[config.mk]
export PLATFORM = asap7
export DESIGN_NAME = mem_line_arbiter_flat
export DESIGN_NICKNAME = d
export VERILOG_FILES = /design/src/rtl/mem_line_arbiter_pkg.sv /design/src/rtl/mem_line_arbiter_if.sv /design/src/rtl/mem_line_arbiter_priority_pick.sv /design/src/rtl/mem_line_arbiter.sv /design/src/flat_wrapper.sv
export SDC_FILE = /design/constraint.sdc
export NUM_CORES = 1
export LEC_CHECK = 0
export ABC_AREA = 1
export BUFFER_PORTS_ARGS = -buffer_cell BUFx2_ASAP7_75t_R
export CAP_MARGIN = 40
export CORE_AREA = 1.2 1.2 53.5 40.7
export CORNER = BC
export CTS_BUF_LIST = BUFx16f_ASAP7_75t_R
export CTS_CLUSTER_DIAMETER = 5
export DETAILED_ROUTE_END_ITERATION = 8
export DIE_AREA = 0 0 54.7 41.9
export PLACE_DENSITY = 0.48
export SYNTH_ARGS = -nofsm -noshare
export SYNTH_HDL_FRONTEND = slang
export SYNTH_HIERARCHICAL = 1
export SYNTH_MINIMUM_KEEP_SIZE = 0
export SYNTH_SLANG_ARGS = --single-unit
[constraint.sdc]
# times in ps, capacitances in fF
create_clock -name clk -period 550 [get_ports clk]
set_clock_uncertainty 15 [all_clocks]
set_input_delay 110 -clock clk [delete_from_list [all_inputs] [get_ports clk]]
set_output_delay 110 -clock clk [all_outputs]
set_load 3 [all_outputs]
[src/rtl/mem_line_arbiter_pkg.sv]
// Shared types for the memory line arbiter: FSM states, pick result and line geometry.
package rv32i_types;

    typedef enum logic [2:0] {
        IDLE,
        SERVE_I,
        SERVE_D,
        DONE_I,
        DONE_D
    } arb_state_t;

    typedef enum logic [1:0] {
        PICK_NONE,
        PICK_I,
        PICK_D
    } arb_pick_t;

    localparam int unsigned LINE_BYTES    = 32;
    localparam int unsigned LINE_OFFSET_W = 5;

endpackage

[src/rtl/mem_line_arbiter_if.sv]
// Bundles the instruction-side, data-side and physical-memory line ports of the arbiter.
interface mem_line_arbiter_if #(
    parameter int unsigned LINE_W = 256
);
    logic              i_read;
    logic [31:0]       i_addr;
    logic [LINE_W-1:0] i_rdata;
    logic              i_resp;

    logic              d_read;
    logic              d_write;
    logic [31:0]       d_addr;
    logic [LINE_W-1:0] d_wdata;
    logic [LINE_W-1:0] d_rdata;
    logic              d_resp;

    logic              pmem_read;
    logic              pmem_write;
    logic [31:0]       pmem_addr;
    logic [LINE_W-1:0] pmem_wdata;
    logic [LINE_W-1:0] pmem_rdata;
    logic              pmem_resp;

    // slave: the arbiter itself
    modport slave (
        input  i_read, i_addr, d_read, d_write, d_addr, d_wdata, pmem_rdata, pmem_resp,
        output i_rdata, i_resp, d_rdata, d_resp, pmem_read, pmem_write, pmem_addr, pmem_wdata
    );

    // master: caches plus physical memory surrounding the arbiter
    modport master (
        output i_read, i_addr, d_read, d_write, d_addr, d_wdata, pmem_rdata, pmem_resp,
        input  i_rdata, i_resp, d_rdata, d_resp, pmem_read, pmem_write, pmem_addr, pmem_wdata
    );

endinterface

[src/rtl/mem_line_arbiter_priority_pick.sv]
// Combinational winner select: data side first, instruction side once starve_cnt saturates.
module arb_priority_pick
    import rv32i_types::*;
#(
    parameter int unsigned STARVE_LIMIT = 4,
    parameter int unsigned CNT_W        = 3
) (
    input  logic             req_d,
    input  logic             i_read,
    input  logic [CNT_W-1:0] starve_cnt,
    output arb_pick_t        pick,
    output logic [CNT_W-1:0] starve_next
);

    always_comb begin
        pick        = PICK_NONE;
        starve_next = starve_cnt;
        if (req_d && i_read) begin
            if (starve_cnt < CNT_W'(STARVE_LIMIT)) begin
                pick        = PICK_D;
                starve_next = starve_cnt + CNT_W'(1);
            end else begin
                pick        = PICK_I;
                starve_next = '0;
            end
        end else if (req_d) begin
            pick        = PICK_D;
            starve_next = '0;
        end else if (i_read) begin
            pick        = PICK_I;
            starve_next = '0;
        end
    end

endmodule

[src/rtl/mem_line_arbiter.sv]
// Shares one physical-memory line port between the I-cache and D-cache miss paths.
module mem_line_arbiter
    import rv32i_types::*;
#(
    parameter int unsigned LINE_W       = 256,
    parameter int unsigned STARVE_LIMIT = 4
) (
    input  logic                clk,
    input  logic                rst,
    mem_line_arbiter_if.slave   bus
);

    localparam int unsigned CNT_W = $clog2(STARVE_LIMIT + 1);

    arb_state_t        state, state_n;
    logic [CNT_W-1:0]  starve_cnt, starve_n, starve_pick;
    arb_pick_t         pick;
    logic              rd_q, rd_n, wr_q, wr_n;
    logic [31:0]       addr_q, addr_n;
    logic [LINE_W-1:0] wdata_q, wdata_n;
    logic [LINE_W-1:0] i_rdata_q, i_rdata_n, d_rdata_q, d_rdata_n;
    logic              i_resp_q, i_resp_n, d_resp_q, d_resp_n;
    logic              unused_offset_bits;

    assign unused_offset_bits = ^{bus.i_addr[LINE_OFFSET_W-1:0], bus.d_addr[LINE_OFFSET_W-1:0]};

    arb_priority_pick #(
        .STARVE_LIMIT (STARVE_LIMIT),
        .CNT_W        (CNT_W)
    ) u_pick (
        .req_d       (bus.d_read | bus.d_write),
        .i_read      (bus.i_read),
        .starve_cnt  (starve_cnt),
        .pick        (pick),
        .starve_next (starve_pick)
    );

    always_comb begin
        state_n   = state;
        starve_n  = starve_cnt;
        rd_n      = rd_q;
        wr_n      = wr_q;
        addr_n    = addr_q;
        wdata_n   = wdata_q;
        i_rdata_n = i_rdata_q;
        d_rdata_n = d_rdata_q;
        i_resp_n  = 1'b0;
        d_resp_n  = 1'b0;
        case (state)
            IDLE: begin
                starve_n = starve_pick;
                case (pick)
                    PICK_D: begin
                        state_n = SERVE_D;
                        addr_n  = {bus.d_addr[31:LINE_OFFSET_W], LINE_OFFSET_W'(0)};
                        // read+write together is illegal; it resolves as a writeback
                        if (bus.d_write) begin
                            wr_n    = 1'b1;
                            wdata_n = bus.d_wdata;
                        end else begin
                            rd_n = 1'b1;
                        end
                    end
                    PICK_I: begin
                        state_n = SERVE_I;
                        addr_n  = {bus.i_addr[31:LINE_OFFSET_W], LINE_OFFSET_W'(0)};
                        rd_n    = 1'b1;
                    end
                    default: ;
                endcase
            end
            SERVE_I: begin
                if (bus.pmem_resp) begin
                    state_n   = DONE_I;
                    rd_n      = 1'b0;
                    i_rdata_n = bus.pmem_rdata;
                    i_resp_n  = 1'b1;
                end
            end
            SERVE_D: begin
                if (bus.pmem_resp) begin
                    state_n = DONE_D;
                    if (rd_q) begin
                        d_rdata_n = bus.pmem_rdata;
                    end
                    rd_n     = 1'b0;
                    wr_n     = 1'b0;
                    d_resp_n = 1'b1;
                end
            end
            DONE_I, DONE_D: state_n = IDLE;
            default:        state_n = IDLE;
        endcase
    end

    always_ff @(posedge clk or negedge rst) begin
        if (!rst) begin
            state      <= IDLE;
            starve_cnt <= '0;
            rd_q       <= 1'b0;
            wr_q       <= 1'b0;
            addr_q     <= '0;
            wdata_q    <= '0;
            i_rdata_q  <= '0;
            d_rdata_q  <= '0;
            i_resp_q   <= 1'b0;
            d_resp_q   <= 1'b0;
        end else begin
            state      <= state_n;
            starve_cnt <= starve_n;
            rd_q       <= rd_n;
            wr_q       <= wr_n;
            addr_q     <= addr_n;
            wdata_q    <= wdata_n;
            i_rdata_q  <= i_rdata_n;
            d_rdata_q  <= d_rdata_n;
            i_resp_q   <= i_resp_n;
            d_resp_q   <= d_resp_n;
        end
    end

    assign bus.pmem_read  = rd_q;
    assign bus.pmem_write = wr_q;
    assign bus.pmem_addr  = addr_q;
    assign bus.pmem_wdata = wdata_q;
    assign bus.i_rdata    = i_rdata_q;
    assign bus.d_rdata    = d_rdata_q;
    assign bus.i_resp     = i_resp_q;
    assign bus.d_resp     = d_resp_q;

endmodule

[src/flat_wrapper.sv]
// flat-port wrapper written by rule: the top's interface ports become plain ports
module mem_line_arbiter_flat import rv32i_types::*;
#(
    parameter int unsigned LINE_W       = 256,
    parameter int unsigned STARVE_LIMIT = 4
)
  (clk, rst, bus_i_read, bus_i_addr, bus_d_read, bus_d_write, bus_d_addr, bus_d_wdata, bus_pmem_rdata, bus_pmem_resp, bus_i_rdata, bus_i_resp, bus_d_rdata, bus_d_resp, bus_pmem_read, bus_pmem_write, bus_pmem_addr, bus_pmem_wdata);
  mem_line_arbiter_if #(.LINE_W(LINE_W)) bus_i ();
  input  logic clk;
  input  logic rst;
  input wire logic [$bits(bus_i.i_read)-1:0] bus_i_read;
  input wire logic [$bits(bus_i.i_addr)-1:0] bus_i_addr;
  input wire logic [$bits(bus_i.d_read)-1:0] bus_d_read;
  input wire logic [$bits(bus_i.d_write)-1:0] bus_d_write;
  input wire logic [$bits(bus_i.d_addr)-1:0] bus_d_addr;
  input wire logic [$bits(bus_i.d_wdata)-1:0] bus_d_wdata;
  input wire logic [$bits(bus_i.pmem_rdata)-1:0] bus_pmem_rdata;
  input wire logic [$bits(bus_i.pmem_resp)-1:0] bus_pmem_resp;
  output wire logic [$bits(bus_i.i_rdata)-1:0] bus_i_rdata;
  output wire logic [$bits(bus_i.i_resp)-1:0] bus_i_resp;
  output wire logic [$bits(bus_i.d_rdata)-1:0] bus_d_rdata;
  output wire logic [$bits(bus_i.d_resp)-1:0] bus_d_resp;
  output wire logic [$bits(bus_i.pmem_read)-1:0] bus_pmem_read;
  output wire logic [$bits(bus_i.pmem_write)-1:0] bus_pmem_write;
  output wire logic [$bits(bus_i.pmem_addr)-1:0] bus_pmem_addr;
  output wire logic [$bits(bus_i.pmem_wdata)-1:0] bus_pmem_wdata;
  assign bus_i.i_read = bus_i_read;
  assign bus_i.i_addr = bus_i_addr;
  assign bus_i.d_read = bus_d_read;
  assign bus_i.d_write = bus_d_write;
  assign bus_i.d_addr = bus_d_addr;
  assign bus_i.d_wdata = bus_d_wdata;
  assign bus_i.pmem_rdata = bus_pmem_rdata;
  assign bus_i.pmem_resp = bus_pmem_resp;
  assign bus_i_rdata = bus_i.i_rdata;
  assign bus_i_resp = bus_i.i_resp;
  assign bus_d_rdata = bus_i.d_rdata;
  assign bus_d_resp = bus_i.d_resp;
  assign bus_pmem_read = bus_i.pmem_read;
  assign bus_pmem_write = bus_i.pmem_write;
  assign bus_pmem_addr = bus_i.pmem_addr;
  assign bus_pmem_wdata = bus_i.pmem_wdata;
  mem_line_arbiter #(.LINE_W(LINE_W), .STARVE_LIMIT(STARVE_LIMIT)) u_core (.clk(clk), .rst(rst), .bus(bus_i));
endmodule
[asap7_excerpts/config.mk]
# Excerpt of asap7/config.mk
# A value set with ?= is a default, which the design's own settings replace.
export DONT_USE_CELLS          = *x1p*_ASAP7* *xp*_ASAP7*
export DONT_USE_CELLS          += SDF* ICG*
export IO_PLACER_H             ?= M4
export IO_PLACER_V             ?= M5
export PLACE_DENSITY ?= 0.60
export MIN_ROUTING_LAYER       ?= M2
export MIN_CLK_ROUTING_LAYER   ?= M4
export MAX_ROUTING_LAYER       ?= M7
[asap7_excerpts/tech.lef]
# Excerpt of asap7/lef/asap7_tech_1x_201209.lef
LAYER M1
  TYPE ROUTING ;
  DIRECTION VERTICAL ;
  PITCH 0.036 ;
  WIDTH 0.018 ;
END M1
LAYER M2
  TYPE ROUTING ;
  DIRECTION HORIZONTAL ;
  WIDTH 0.018 ;
  PITCH 0.045 0.036 ;
END M2
LAYER M3
  TYPE ROUTING ;
  DIRECTION VERTICAL ;
  PITCH 0.036 ;
  WIDTH 0.018 ;
END M3
LAYER M4
  TYPE ROUTING ;
  DIRECTION HORIZONTAL ;
  PITCH 0.048 ;
  WIDTH 0.024 ;
END M4
LAYER M5
  TYPE ROUTING ;
  DIRECTION VERTICAL ;
  PITCH 0.048 ;
  WIDTH 0.024 ;
END M5
LAYER M6
  TYPE ROUTING ;
  DIRECTION HORIZONTAL ;
  PITCH 0.064 ;
  WIDTH 0.032 ;
END M6
LAYER M7
  TYPE ROUTING ;
  DIRECTION VERTICAL ;
  PITCH 0.064 ;
  WIDTH 0.032 ;
  TYPE ROUTING ;
  DIRECTION VERTICAL ;
END M7
# Excerpt of asap7/lef/asap7sc7p5t_28_R_1x_220121a.lef
SITE asap7sc7p5t
  CLASS CORE ;
  SIZE 0.054 BY 0.270 ;
END asap7sc7p5t
[asap7_excerpts/setRC.tcl]
# Excerpt of asap7/setRC.tcl
# Resistance in kohm and capacitance in fF, per um of wire. Final timing uses extracted values instead.
set_layer_rc -layer M2 -resistance 4.62311E-02 -capacitance 1.84542E-01
set_layer_rc -layer M3 -resistance 3.63251E-02 -capacitance 1.53955E-01
set_layer_rc -layer M4 -resistance 2.03083E-02 -capacitance 1.89434E-01
set_layer_rc -layer M5 -resistance 1.93005E-02 -capacitance 1.71593E-01
set_layer_rc -layer M6 -resistance 1.18619E-02 -capacitance 1.76146E-01
set_layer_rc -layer M7 -resistance 1.25311E-02 -capacitance 1.47030E-01
set_wire_rc -signal -resistance 3.23151E-02 -capacitance 1.73323E-01
set_wire_rc -clock -resistance 5.13971E-02 -capacitance 1.44549E-01
[asap7_excerpts/cells.lib]
/* Parts of the Liberty data used for synthesis and timing (excerpt, values as in the source).
   Cells: for some kinds of gate, the type with the most total area after synthesis of run 1. Some
   cells of the worst setup path after synthesis of run 1 are included. Some of that path's arcs
   have their delay table, in full. The other tables are samples, cut to their first index points.
   All files have the units and conditions of the first. Everything else is left out. */
/* asap7/lib/NLDM/asap7sc7p5t_AO_RVT_FF_nldm_211120.lib.gz */
library (asap7sc7p5t_AO_RVT_FF_nldm_211120) {
  delay_model : table_lookup;
  capacitive_load_unit (1,ff);
  leakage_power_unit : "1pW";
  time_unit : "1ps";
  voltage_unit : "1V";
  input_threshold_pct_fall : 50;
  input_threshold_pct_rise : 50;
  nom_temperature : 0;
  nom_voltage : 0.77;
  output_threshold_pct_fall : 50;
  output_threshold_pct_rise : 50;
  slew_lower_threshold_pct_fall : 10;
  slew_lower_threshold_pct_rise : 10;
  slew_upper_threshold_pct_fall : 90;
  slew_upper_threshold_pct_rise : 90;
  operating_conditions (PVT_0P77V_0C) {
    process : 1;
    temperature : 0;
    voltage : 0.77;
  }
  cell (AO21x1_ASAP7_75t_R) {
    area : 0.08748;
    leakage_power () {
      value : 82.0151;
    }
    pin (Y) {
      direction : output;
      function : "(A1 * A2) + (B)";
    }
    pin (A1) {
      direction : input;
      capacitance : 0.620008;
    }
    pin (A2) {
      direction : input;
      capacitance : 0.634173;
    }
    pin (B) {
      direction : input;
      capacitance : 0.634463;
    }
  }
}
/* asap7/lib/NLDM/asap7sc7p5t_INVBUF_RVT_FF_nldm_220122.lib.gz */
library (asap7sc7p5t_INVBUF_RVT_FF_nldm_211120) {
  lu_table_template (delay_template_7x7_x1) {
    variable_1 : input_net_transition;
    variable_2 : total_output_net_capacitance;
  }
  cell (INVx1_ASAP7_75t_R) {
    area : 0.04374;
    leakage_power () {
      value : 32.6162;
    }
    pin (Y) {
      direction : output;
      function : "!A";
      timing () {
        related_pin : "A";
        timing_sense : negative_unate;
        timing_type : combinational;
        cell_rise (delay_template_7x7_x1) {
          index_1 ("5, 10, 20, 40, 80, 160, 320");
          index_2 ("0.72, 1.44, 2.88, 5.76, 11.52, 23.04, 46.08");
          values ( \
            "5.14806, 7.10554, 10.9386, 18.4988, 33.611, 63.8098, 124.057", \
            "6.61307, 8.77241, 12.5882, 20.1878, 35.2695, 65.3812, 125.717", \
            "8.68634, 11.5546, 16.0743, 23.6779, 38.7117, 68.7532, 129.057", \
            "11.5826, 15.3862, 21.4407, 30.6086, 45.8807, 76.0423, 136.01", \
            "15.5679, 20.7902, 28.861, 41.2033, 59.6935, 89.9615, 149.886", \
            "21.3729, 28.3053, 39.0587, 55.8996, 80.5968, 117.616, 178.899", \
            "30.1036, 39.2435, 53.6985, 75.924, 109.691, 159.007, 233.942" \
          );
        }
      }
    }
    pin (A) {
      direction : input;
      capacitance : 0.683716;
    }
  }
}
/* asap7/lib/NLDM/asap7sc7p5t_SIMPLE_RVT_FF_nldm_211120.lib.gz */
library (asap7sc7p5t_SIMPLE_RVT_FF_nldm_250407) {
  lu_table_template (delay_template_7x7) {
    variable_1 : input_net_transition;
    variable_2 : total_output_net_capacitance;
  }
  cell (AND3x1_ASAP7_75t_R) {
    area : 0.08748;
    cell_leakage_power : 64.4823;
    leakage_power () {
      value : 64.4823;
    }
    pin (Y) {
      direction : output;
      function : "(A * B * C)";
    }
    pin (A) {
      direction : input;
      capacitance : 0.653322;
    }
    pin (B) {
      direction : input;
      capacitance : 0.612447;
    }
    pin (C) {
      direction : input;
      capacitance : 0.645417;
    }
  }
  cell (NOR2x1_ASAP7_75t_R) {
    area : 0.08748;
    cell_leakage_power : 45.8729;
    leakage_power () {
      value : 45.8729;
    }
    pin (Y) {
      direction : output;
      function : "(!A * !B)";
    }
    pin (A) {
      direction : input;
      capacitance : 1.08944;
    }
    pin (B) {
      direction : input;
      capacitance : 1.10419;
    }
  }
  cell (OR2x2_ASAP7_75t_R) {
    area : 0.08748;
    pin (Y) {
      direction : output;
      function : "(A) + (B)";
      timing () {
        related_pin : "A";
        timing_sense : positive_unate;
        timing_type : combinational;
        cell_fall (delay_template_7x7) {
          index_1 ("5, 10, 20, 40, 80, 160, 320");
          index_2 ("1.44, 2.88, 5.76, 11.52, 23.04, 46.08, 92.16");
          values ( \
            "16.6202, 19.0773, 23.1727, 30.3887, 44.0183, 70.8838, 124.417", \
            "17.8061, 20.2612, 24.362, 31.584, 45.2245, 72.0898, 125.627", \
            "20.041, 22.4971, 26.5933, 33.8285, 47.4623, 74.31, 127.844", \
            "23.4809, 26.0188, 30.2268, 37.5396, 51.2088, 78.0433, 131.603", \
            "28.4383, 31.1127, 35.4661, 42.9243, 56.6673, 83.543, 137.121", \
            "35.5634, 38.444, 43.0284, 50.6756, 64.5327, 91.4871, 145.055", \
            "45.8059, 49.0244, 54.0396, 62.037, 76.1454, 103.123, 156.634" \
          );
        }
      }
    }
    pin (A) {
      direction : input;
      capacitance : 0.574119;
    }
    pin (B) {
      direction : input;
      capacitance : 0.572042;
    }
  }
}
/* asap7/lib/NLDM/asap7sc7p5t_SEQ_RVT_FF_nldm_220123.lib */
library (asap7sc7p5t_SEQ_RVT_FF_nldm_220123) {
  power_lut_template (passive_power_template_7x1) {
    variable_1 : input_transition_time;
  }
  cell (DFFASRHQNx1_ASAP7_75t_R) {
    area : 0.37908;
    leakage_power () {
      value : 190.671;
    }
    pin (QN) {
      direction : output;
      function : "IQN";
    }
    pin (CLK) {
      direction : input;
      capacitance : 0.503152;
      internal_power () {
        when : "(!D * !RESETN * !SETN * !QN)";
        rise_power (passive_power_template_7x1) {
          index_1 ("5, 10");
          values ( \
            "0.3345, 0.32966" \
          );
        }
      }
    }
    pin (D) {
      direction : input;
      capacitance : 0.623429;
    }
    pin (RESETN) {
      direction : input;
      capacitance : 0.802909;
    }
    pin (SETN) {
      direction : input;
      capacitance : 1.16446;
    }
    ff (IQN,IQNN) {
      clear : "!SETN";
      clocked_on : "CLK";
      next_state : "!D";
      preset : "!RESETN";
    }
  }
}
Use of the excerpt's cells after synthesis of run 1 --
Instances and area:
- DFFASRHQNx1 | count 805, area 305.159 um^2
- AO21x1 | count 779, area 68.147 um^2
- AND3x1 | count 512, area 44.790 um^2
- INVx1 | count 814, area 35.604 um^2
- NOR2x1 | count 264, area 23.095 um^2
- OR2x2 | count 1, area 0.087 um^2
- other types (18) | count 381, area 33.199 um^2
- all cells | count 3556, area 510.081 um^2

Cell delays on the worst setup path before layout of run 1 --
Ideal clock, no wire load.
Start of the path: kind input to register, input arrival 110.0 ps
Arcs:
- OR2x2 | pins A -> Y, edges fall -> fall, slew at the input 0.0 ps, load capacitance 4.13 fF, cell delay 19.7 ps, arrival at the output 129.7 ps
- INVx1 | pins A -> Y, edges fall -> rise, slew at the input 14.6 ps, load capacitance 0.61 fF, cell delay 7.2 ps, arrival at the output 136.8 ps
- OA21x2 | pins A1 -> Y, edges rise -> rise, slew at the input 8.2 ps, load capacitance 3.49 fF, cell delay 20.2 ps, arrival at the output 157.0 ps
- BUFx2 | pins A -> Y, edges rise -> rise, slew at the input 14.7 ps, load capacitance 6.61 fF, cell delay 23.2 ps, arrival at the output 180.2 ps
- XNOR2x2 | pins B -> Y, edges rise -> fall, slew at the input 22.5 ps, load capacitance 1.70 fF, cell delay 28.5 ps, arrival at the output 208.7 ps
- OR3x1 | pins A -> Y, edges fall -> fall, slew at the input 9.3 ps, load capacitance 0.69 fF, cell delay 19.0 ps, arrival at the output 227.7 ps
- BUFx3 | pins A -> Y, edges fall -> fall, slew at the input 8.5 ps, load capacitance 7.56 fF, cell delay 19.1 ps, arrival at the output 246.8 ps
- BUFx2 | pins A -> Y, edges fall -> fall, slew at the input 15.6 ps, load capacitance 12.25 fF, cell delay 30.6 ps, arrival at the output 277.4 ps
- OAI21x1 | pins A1 -> Y, edges fall -> rise, slew at the input 33.0 ps, load capacitance 0.62 fF, cell delay 13.5 ps, arrival at the output 290.8 ps
End of the path: data arrival time 290.8 ps, required time 519.6 ps, path slack 228.7 ps

==> run metrics, run 1 <==
core area=2040 um2; min-delay worst type=input pin to async pin; average instance area after synthesis=0.143 um2; Seq/Total Area, Yosys=59.8%; DRT Wirelength=21,800 um; Routed Antenna Nets=0; hold buffer count at CTS=0; via-per-instance ratio=6.74; M4 wire length=4160 um; wl on M2=7550 um; H-tree Lvls=4; post_cts resized=0; share of cells above drive strength 1=29.4%; final count of pins violating max slew=0; Fin. Hold Viols=0; GR Overflow Total=0; Worst-Margin Slew=309 ps; initial DRC count=1,142; Peak VDD IR=0.00443 V; max_cap viols=0; die area=2290 um2; vias in the first global route=37,325; total CTS buffers=130; Post-route DRC=0; dominant cell type by area after synthesis=DFFASRHQNx1; PortBufs=1,370; CTS clock-pin slew for the worst setup and hold paths=8 ps; Site Rows=145; GP Congestion=0.651; crit path launch=bus_d_write; Avg WL per Cell=3.49 um; CP max FO=59; area grow syn2layout=38.0%; largest net degree at the start of global routing=108; FFs w/ async S/R, synth=100%; global-route wire length before repair=28,900 um; Initial Util=25.0%; RR Startpoint=u_core/state[2]; DIE HEIGHT=41.9 um; synthesized flop and latch total=805; placed insts=5,998; final non-filler cell total=6,237; status=finished, final reports clean; Synth Flop Type=DFFASRHQNx1; I/O pins=1,386; Yosys cell types=24; CTS tree=done; Worst EP required=596 ps; fmax=2.57 GHz; Root Driver=BUFx16f; Detail Placement HPWL=17,100 um; fin crit share=70.7%; Startpoint Class=input pin; synth top area cells=DFFASRHQNx1 (60%), AO21x1 (13%), AND3x1 (8.8%); Leakage=328 nW; DIE WIDTH=54.7 um; clock period minus final worst setup slack=389 ps; Sum Neg Setup Slack=0 ps; headroom to the max-slew limit=3.59%; CTS Buffer Depth=3; most frequent cells in the layout=BUFx2 (1,368), INVx1 (826), DFFASRHQNx1 (805), TIEHIx1 (805), AO21x1 (779); WS Path Type=input pin to flip-flop; Vias=42,053; cell area power density=17,400 nW/um2; routed wl M3=8080 um; Tot GR Track Use=10.9%; clock latency on the worst-skew pair=86 ps; Ys Warns=34; commonest non-fill, non-tap cell in the layout=BUFx2; Yosys top cell area share=59.8%; setup bufs post-CTS=0; Mapped Cells=3,556; final setup vio count=0; Mapped Area=510 um2; RSZ-0062 raised after global routing=no; critical path endpoint category=flip-flop; Layout Nets=6,278; CP arrival=435 ps; n_diodes=0; number of iterations in the first detailed-routing pass=4; CTS Sinks=805
final cells by class:
type                            count  area (um2)
Clock inverter                    106        13.0
Clock buffer                      130        41.7
Tap cell                          437        12.7
Tie cell                          810        35.4
Multi-Input combinational cell   1690         151
Inverter                          814        35.6
Fill cell                       10252        1340
Timing Repair Buffer             1445         109
Sequential cell                   805         305
cells by family after synthesis:
kind of cell,count (synthesis),synth area share [%]
buffers and inverters,1059,10.6
AO/OA/AOI/OAI,864,15.2
AND/OR/NAND/NOR,824,14.3
flip-flops,805,59.8
XOR/XNOR,2,0.0629
other,2,0.0172
Yosys cell counts, types with 3 or more instances:
cell	n
INVx1	814
DFFASRHQNx1	805
AO21x1	779
AND3x1	512
NOR2x1	264
BUFx2	213
OAI21x1	59
NAND2x1	36
BUFx3	30
AO21x2	20
AOI21x1	4
NOR2x2	4
NAND2x2	3
path summary, 6_finish.rpt:
check                      depth (start not counted)  slack [ps]                         to
max reg2reg                                        5         169  u_core/bus.pmem_wdata[25]
min in group clk                                   3          24   u_core/bus.pmem_addr[23]
min reg2reg                                        1          25      u_core/bus.pmem_write
max in group asynchronous                          3         274    u_core/bus.i_rdata[156]
max                                               10         161  u_core/bus.pmem_wdata[25]
min                                                1          18     u_core/bus.d_rdata[84]
power by group:
| part | leakage (nW) | switching (mW) | internal [mW] |
|---|---|---|---|
| sequential | 89.4 | 0.432 | 3.27 |
| clock | 50.2 | 1.37 | 2.27 |
| combinational | 188 | 2.92 | 1.95 |
| total | 328 | 4.72 | 7.49 |
routing by layer:
layer	GRT usage [%]	vias to the layer above
M7	0	-
M6	0.305	12
M5	5.58	20
M4	10.1	1031
M3	16.9	3333
M2	22.7	23097
M1	-	14560
critical path, cell delays in order:
cell	delay, ps
BUFx2	12
OR2x2	22
INVx1	9
OA21x2	45
NOR2x2	23
NAND2x1	20
NOR2x2	22
NAND2x2	54
BUFx6f	38
AO21x1	24
flip-flops by register name, indices dropped and copies added, names as in the netlist, 3 cells and up:
signal	cells
u_core/bus.d_rdata	256
u_core/bus.i_rdata	256
u_core/bus.pmem_addr	27
u_core/bus.pmem_wdata	256
u_core/starve_cnt	3
u_core/state	3
through the flow:
stage	area (um2)	utilization [%]	worst slack, ps	power [mW]	hold WS [ps]
CTS	703	34.4	183	12.3	0.221
finish	704	34.4	161	12.2	17.9
global placement	647	31.7	104	8.59	24.9
global route	704	34.4	164	12.6	13.1
detailed placement	648	31.7	100	8.60	25.4
floorplan	545	-	229	6.85	23.1
Note: power is estimated with default switching activity, not from simulation.
==> run 2: changes to the inputs <==
- PLACE_DENSITY: 0.48 -> 0.49
- clock period: 550 -> 330 ps (I/O delays scaled with it)
==> run metrics, run 2 (same netlist as run 1, synthesis figures left out) <==
cell area power density=26,200 nW/um2; R2R setup slack=24 ps; GP Congestion=0.680; largest net degree at the start of global routing=107; Fin. Hold Viols=0; final non-filler cell total=7,695; Initial Util=25.0%; hold path start=bus_pmem_rdata[34]; Detail Placement HPWL=17,700 um; number of iterations in the first detailed-routing pass=7; DIE HEIGHT=41.9 um; Cell Area, Placed=655 um2; clock period minus final worst setup slack=306 ps; Worst EP required=375 ps; die area=2290 um2; Place WS=14.6 ps; Root Driver=BUFx16f; CP arrival=350 ps; critical path endpoint category=flip-flop; min-delay worst type=input pin to flip-flop; hold buffer count at CTS=1,256; global-route wire length before repair=31,000 um; worst setup margin=24.4 ps; Final Core Density=39.5%; initial DRC count=1,260; Routed Antenna Nets=0; WHS Path Cells=3; fin crit share=92.6%; share of cells above drive strength 1=43.6%; fin area=807 um2; Site Rows=145; setup bufs post-CTS=0; n_diodes=0; Startpoint Class=flip-flop; final hold slack=4.92 ps; Worst-Margin Slew=208 ps; WS Path Type=flip-flop to flip-flop; vias in the first global route=43,659; I/O pins=1,386; Tot Pwr=21.2 mW; Leakage=393 nW; Vias=49,594; status=finished, final reports clean; core area=2040 um2; total CTS buffers=116; Avg WL per Cell=2.99 um; PortBufs=1,370; CTS tree=done; CTS Buffer Depth=3; Post-route DRC=0; area grow syn2layout=58.3%; R2R depth=9; final setup vio count=0; fillers=10,479; headroom to the max-slew limit=34.9%; most frequent cells in the layout=BUFx2 (2,786), INVx1 (823), DFFASRHQNx1 (805), TIEHIx1 (805), AO21x1 (779); CTS Sinks=805; fmax=3.27 GHz; clock latency on the worst-skew pair=79 ps; Sum Neg Setup Slack=0 ps; RR Startpoint=u_core/state[0]; RSZ-0062 raised after global routing=no; commonest non-fill, non-tap cell in the layout=BUFx2; Layout Nets=7,736; GR Overflow Total=0; max_cap viols=0; crit path launch=u_core/state[0]; H-tree Lvls=3; Tot GR Track Use=11.5%; DRT Wirelength=23,000 um; final count of pins violating max slew=0; post_cts resized=0; CP max FO=18; placed insts=6,054; via-per-instance ratio=6.44; DIE WIDTH=54.7 um; Peak VDD IR=0.00814 V; CTS clock-pin slew for the worst setup and hold paths=9 ps
-- run 2: cell count changes in the layout (fill, tap and decap cells not counted), sizes merged --
| cell | delta |
|---|---|
| CKINVDC | -6 |
| BUF | +1458 |
| INV | +6 |
-- run 2: per-layer routing --
metal | GRT usage, % | up-vias | wire, um
M1 | - | 17476 | -
M2 | 25.3 | 26726 | 8260
M3 | 18.6 | 4352 | 9040
M4 | 8.53 | 1020 | 4000
M5 | 5.32 | 12 | 1700
M6 | 0 | 8 | 6
M7 | 0 | - | 7
-- run 2: worst paths after layout --
| check | end |
|---|---|
| min in group asynchronous | u_core/bus.d_rdata[106] |
| max in group asynchronous | u_core/bus.pmem_wdata[244] |
| worst max-delay path | u_core/bus.d_rdata[87] |
| worst min register to register | u_core/bus.pmem_write |
| worst min-delay path | u_core/bus.d_rdata[34] |
| worst max register to register | u_core/bus.d_rdata[87] |
-- run 2: power breakdown --
group	internal (mW)	switching, mW
combinational	4.14	5.26
clock	3.43	2.19
sequential	5.44	0.728
-- run 2: cell type report --
type                    instances  area, um2  share of cell area (%)
inverters                     814       35.6                    4.41
well taps                     437       12.7                    1.58
repair buffers               2917        219                    27.1
multi-input cells            1690        151                    18.7
clock buffers                 116       37.2                    4.61
flip-flops and latches        805        305                    37.8
tie cells                     810       35.4                    4.39
clock inverters               106       11.6                    1.44
-- run 2: worst max-delay path, cell delays in order, from the launching register on --
cell	delay, ps
DFFASRHQNx1	65
NAND2x2	18
NOR2x2	16
NAND2x2	16
NOR2x2	31
BUFx6f	33
BUFx6f	24
NOR2x1	10
AO21x1	12
BUFx2	13
==> run 3: changes to the inputs <==
- ABC_AREA: 1 -> 0
==> run metrics, run 3 <==
clock period minus final worst setup slack=308 ps; RSZ-0062 raised after global routing=no; CTS Buffer Depth=3; Vias=46,688; CP endpoint=u_core/bus.d_rdata[242]; R2R setup slack=22 ps; core area=2040 um2; Fin. Hold Viols=0; Critical Path, Cell by Cell=INVx1, OR5x2, BUFx6f, BUFx6f, NAND2x1, OA21x2, BUFx2; worst r2r dst=u_core/bus.d_rdata[242]; CTS clock-pin slew for the worst setup and hold paths=8 ps; Worst path max stage delay=62 ps; Root Driver=BUFx16f; Avg WL per Cell=2.70 um; dominant cell type by area after synthesis=DFFASRHQNx1; I/O pins=1,386; CTS tree=done; vias in the first global route=42,545; Layout Nets=7,746; CP arrival=355 ps; crit path launch=u_core/state[0]; DIE HEIGHT=41.9 um; min-delay worst type=input pin to flip-flop; clock latency on the worst-skew pair=79 ps; commonest non-fill, non-tap cell in the layout=BUFx2; number of iterations in the first detailed-routing pass=4; Final Core Density=39.6%; Worst EP required=377 ps; fin crit share=93.2%; Detail Placement HPWL=16,200 um; worst path buffer plus inverter count=4; fmax=3.25 GHz; critical path endpoint category=flip-flop; Worst-Margin Slew=199 ps; Startpoint Class=flip-flop; die area=2290 um2; WHS Path Cells=3; Site Rows=145; n_diodes=0; Yosys top cell area share=59.8%; synth top area cells=DFFASRHQNx1 (60%), AO21x1 (9.7%), INVx1 (7.0%); GR Overflow Total=0; Initial Util=25.0%; share of cells above drive strength 1=50.9%; hold buffer count at CTS=1,251; Leakage=425 nW; average instance area after synthesis=0.146 um2; via-per-instance ratio=6.06; H-tree Lvls=3; area grow syn2layout=58.5%; cell count along the critical path=7; Commonest cells post-synth=INVx1 (811), DFFASRHQNx1 (805), AO21x1 (568); headroom to the max-slew limit=37.8%; largest net degree at the start of global routing=75; status=finished, final reports clean; RR Startpoint=u_core/state[0]; FFs w/ async S/R, synth=100%; WS Path Type=flip-flop to flip-flop; Seq/Total Area, Yosys=59.8%; R2R depth=7; global-route wire length before repair=28,600 um; most frequent cell after synthesis=INVx1; Ys Warns=34; PortBufs=1,370; max_cap viols=0; Routed Antenna Nets=0; initial DRC count=1,171; most frequent cells in the layout=BUFx2 (2,816), INVx1 (820), DFFASRHQNx1 (805), TIEHIx1 (805), AO21x1 (568); final count of pins violating max slew=0; Yosys cell types=29; final setup vio count=0; Sum Neg Setup Slack=0 ps; Mapped Cells=3,495; most frequent CP cell=BUFx6f; CP max stage cell=DFFASRHQNx1; Post-route DRC=0; synthesized flop and latch total=805; Tot GR Track Use=10.5%; Mapped Area=510 um2; CP max FO=74; delay-heaviest family, CP=simple AND/OR/NAND/NOR gates; Synth Flop Type=DFFASRHQNx1; DRT Wirelength=20,800 um; CTS Sinks=805; total CTS buffers=119; setup bufs post-CTS=0; DIE WIDTH=54.7 um; cell area power density=27,700 nW/um2; GP Congestion=0.620; Peak VDD IR=0.00803 V
[run 3: worst register-to-register path: cells and delay by family, from the launching register on]
family	cells	stage delay, ps
compound gates	1	19
simple gates	2	122
buf+inv	4	72
flops	1	62
[run 3: area by class of cell]
type	count	area (um2)
sequential	805	305
multi-input combinational	1683	152
inverter	812	35.5
timing repair buffer	2933	219
tap	437	12.7
tie	810	35.4
clock buffer	119	38.2
fill	10503	1240
clock inverter	101	11.2
[run 3: cells by family after synthesis]
group | synth area share (%)
AO/OA/AOI/OAI | 15.6
XOR/XNOR | 0.126
buffers and inverters | 10.4
flip-flops | 59.8
other | 0.0171
AND/OR/NAND/NOR | 14.1
[run 3: routing by layer]
layer / part of all wire (%) / global-route usage, % / wire [um] / vias to the layer above
M1: - / - / - / 17015
M2: 35 / 21.8 / 7280 / 25279
M3: 39 / 17.2 / 8200 / 3385
M4: 17 / 8.17 / 3530 / 949
M5: 8.3 / 5.35 / 1720 / 32
M6: 0.13 / 0.183 / 26 / 28
M7: 0.039 / 0.0217 / 8 / -
[run 3: worst min path at each step]
stage / start / endpoint
final: bus_pmem_rdata[249] / u_core/bus.i_rdata[249]
after global routing: bus_pmem_rdata[67] / u_core/bus.d_rdata[67]
after CTS: bus_d_wdata[68] / u_core/bus.pmem_wdata[68]
after detailed placement: u_core/bus.pmem_write / u_core/bus.pmem_write
after global placement: u_core/bus.pmem_write / u_core/bus.pmem_write
after floorplan: u_core/bus.pmem_write / u_core/bus.pmem_write
[run 3: through the flow]
step / worst slack [ps] / power [mW] / cell area [um2] / hold WS [ps] / std cells
6_report: 22.4 / 22.4 / 809 / 4.22 / 7700
5_1_grt: 19.7 / 23.2 / 809 / -0.0390 / 7700
4_1_cts: 43.7 / 22.5 / 795 / -23.5 / 7503
3_5_place_dp: 33.1 / 16.0 / 654 / 25.0 / 6032
3_3_place_gp: 34.3 / 15.9 / 654 / 24.7 / 6032
2_1_floorplan: 74.8 / 12.8 / 546 / 23.2 / 4303
[run 3: power by group]
part	switching [mW]	internal, mW
clock	2.16	3.50
sequential	0.992	6.17
combinational	5.04	4.56
total	8.19	14.2
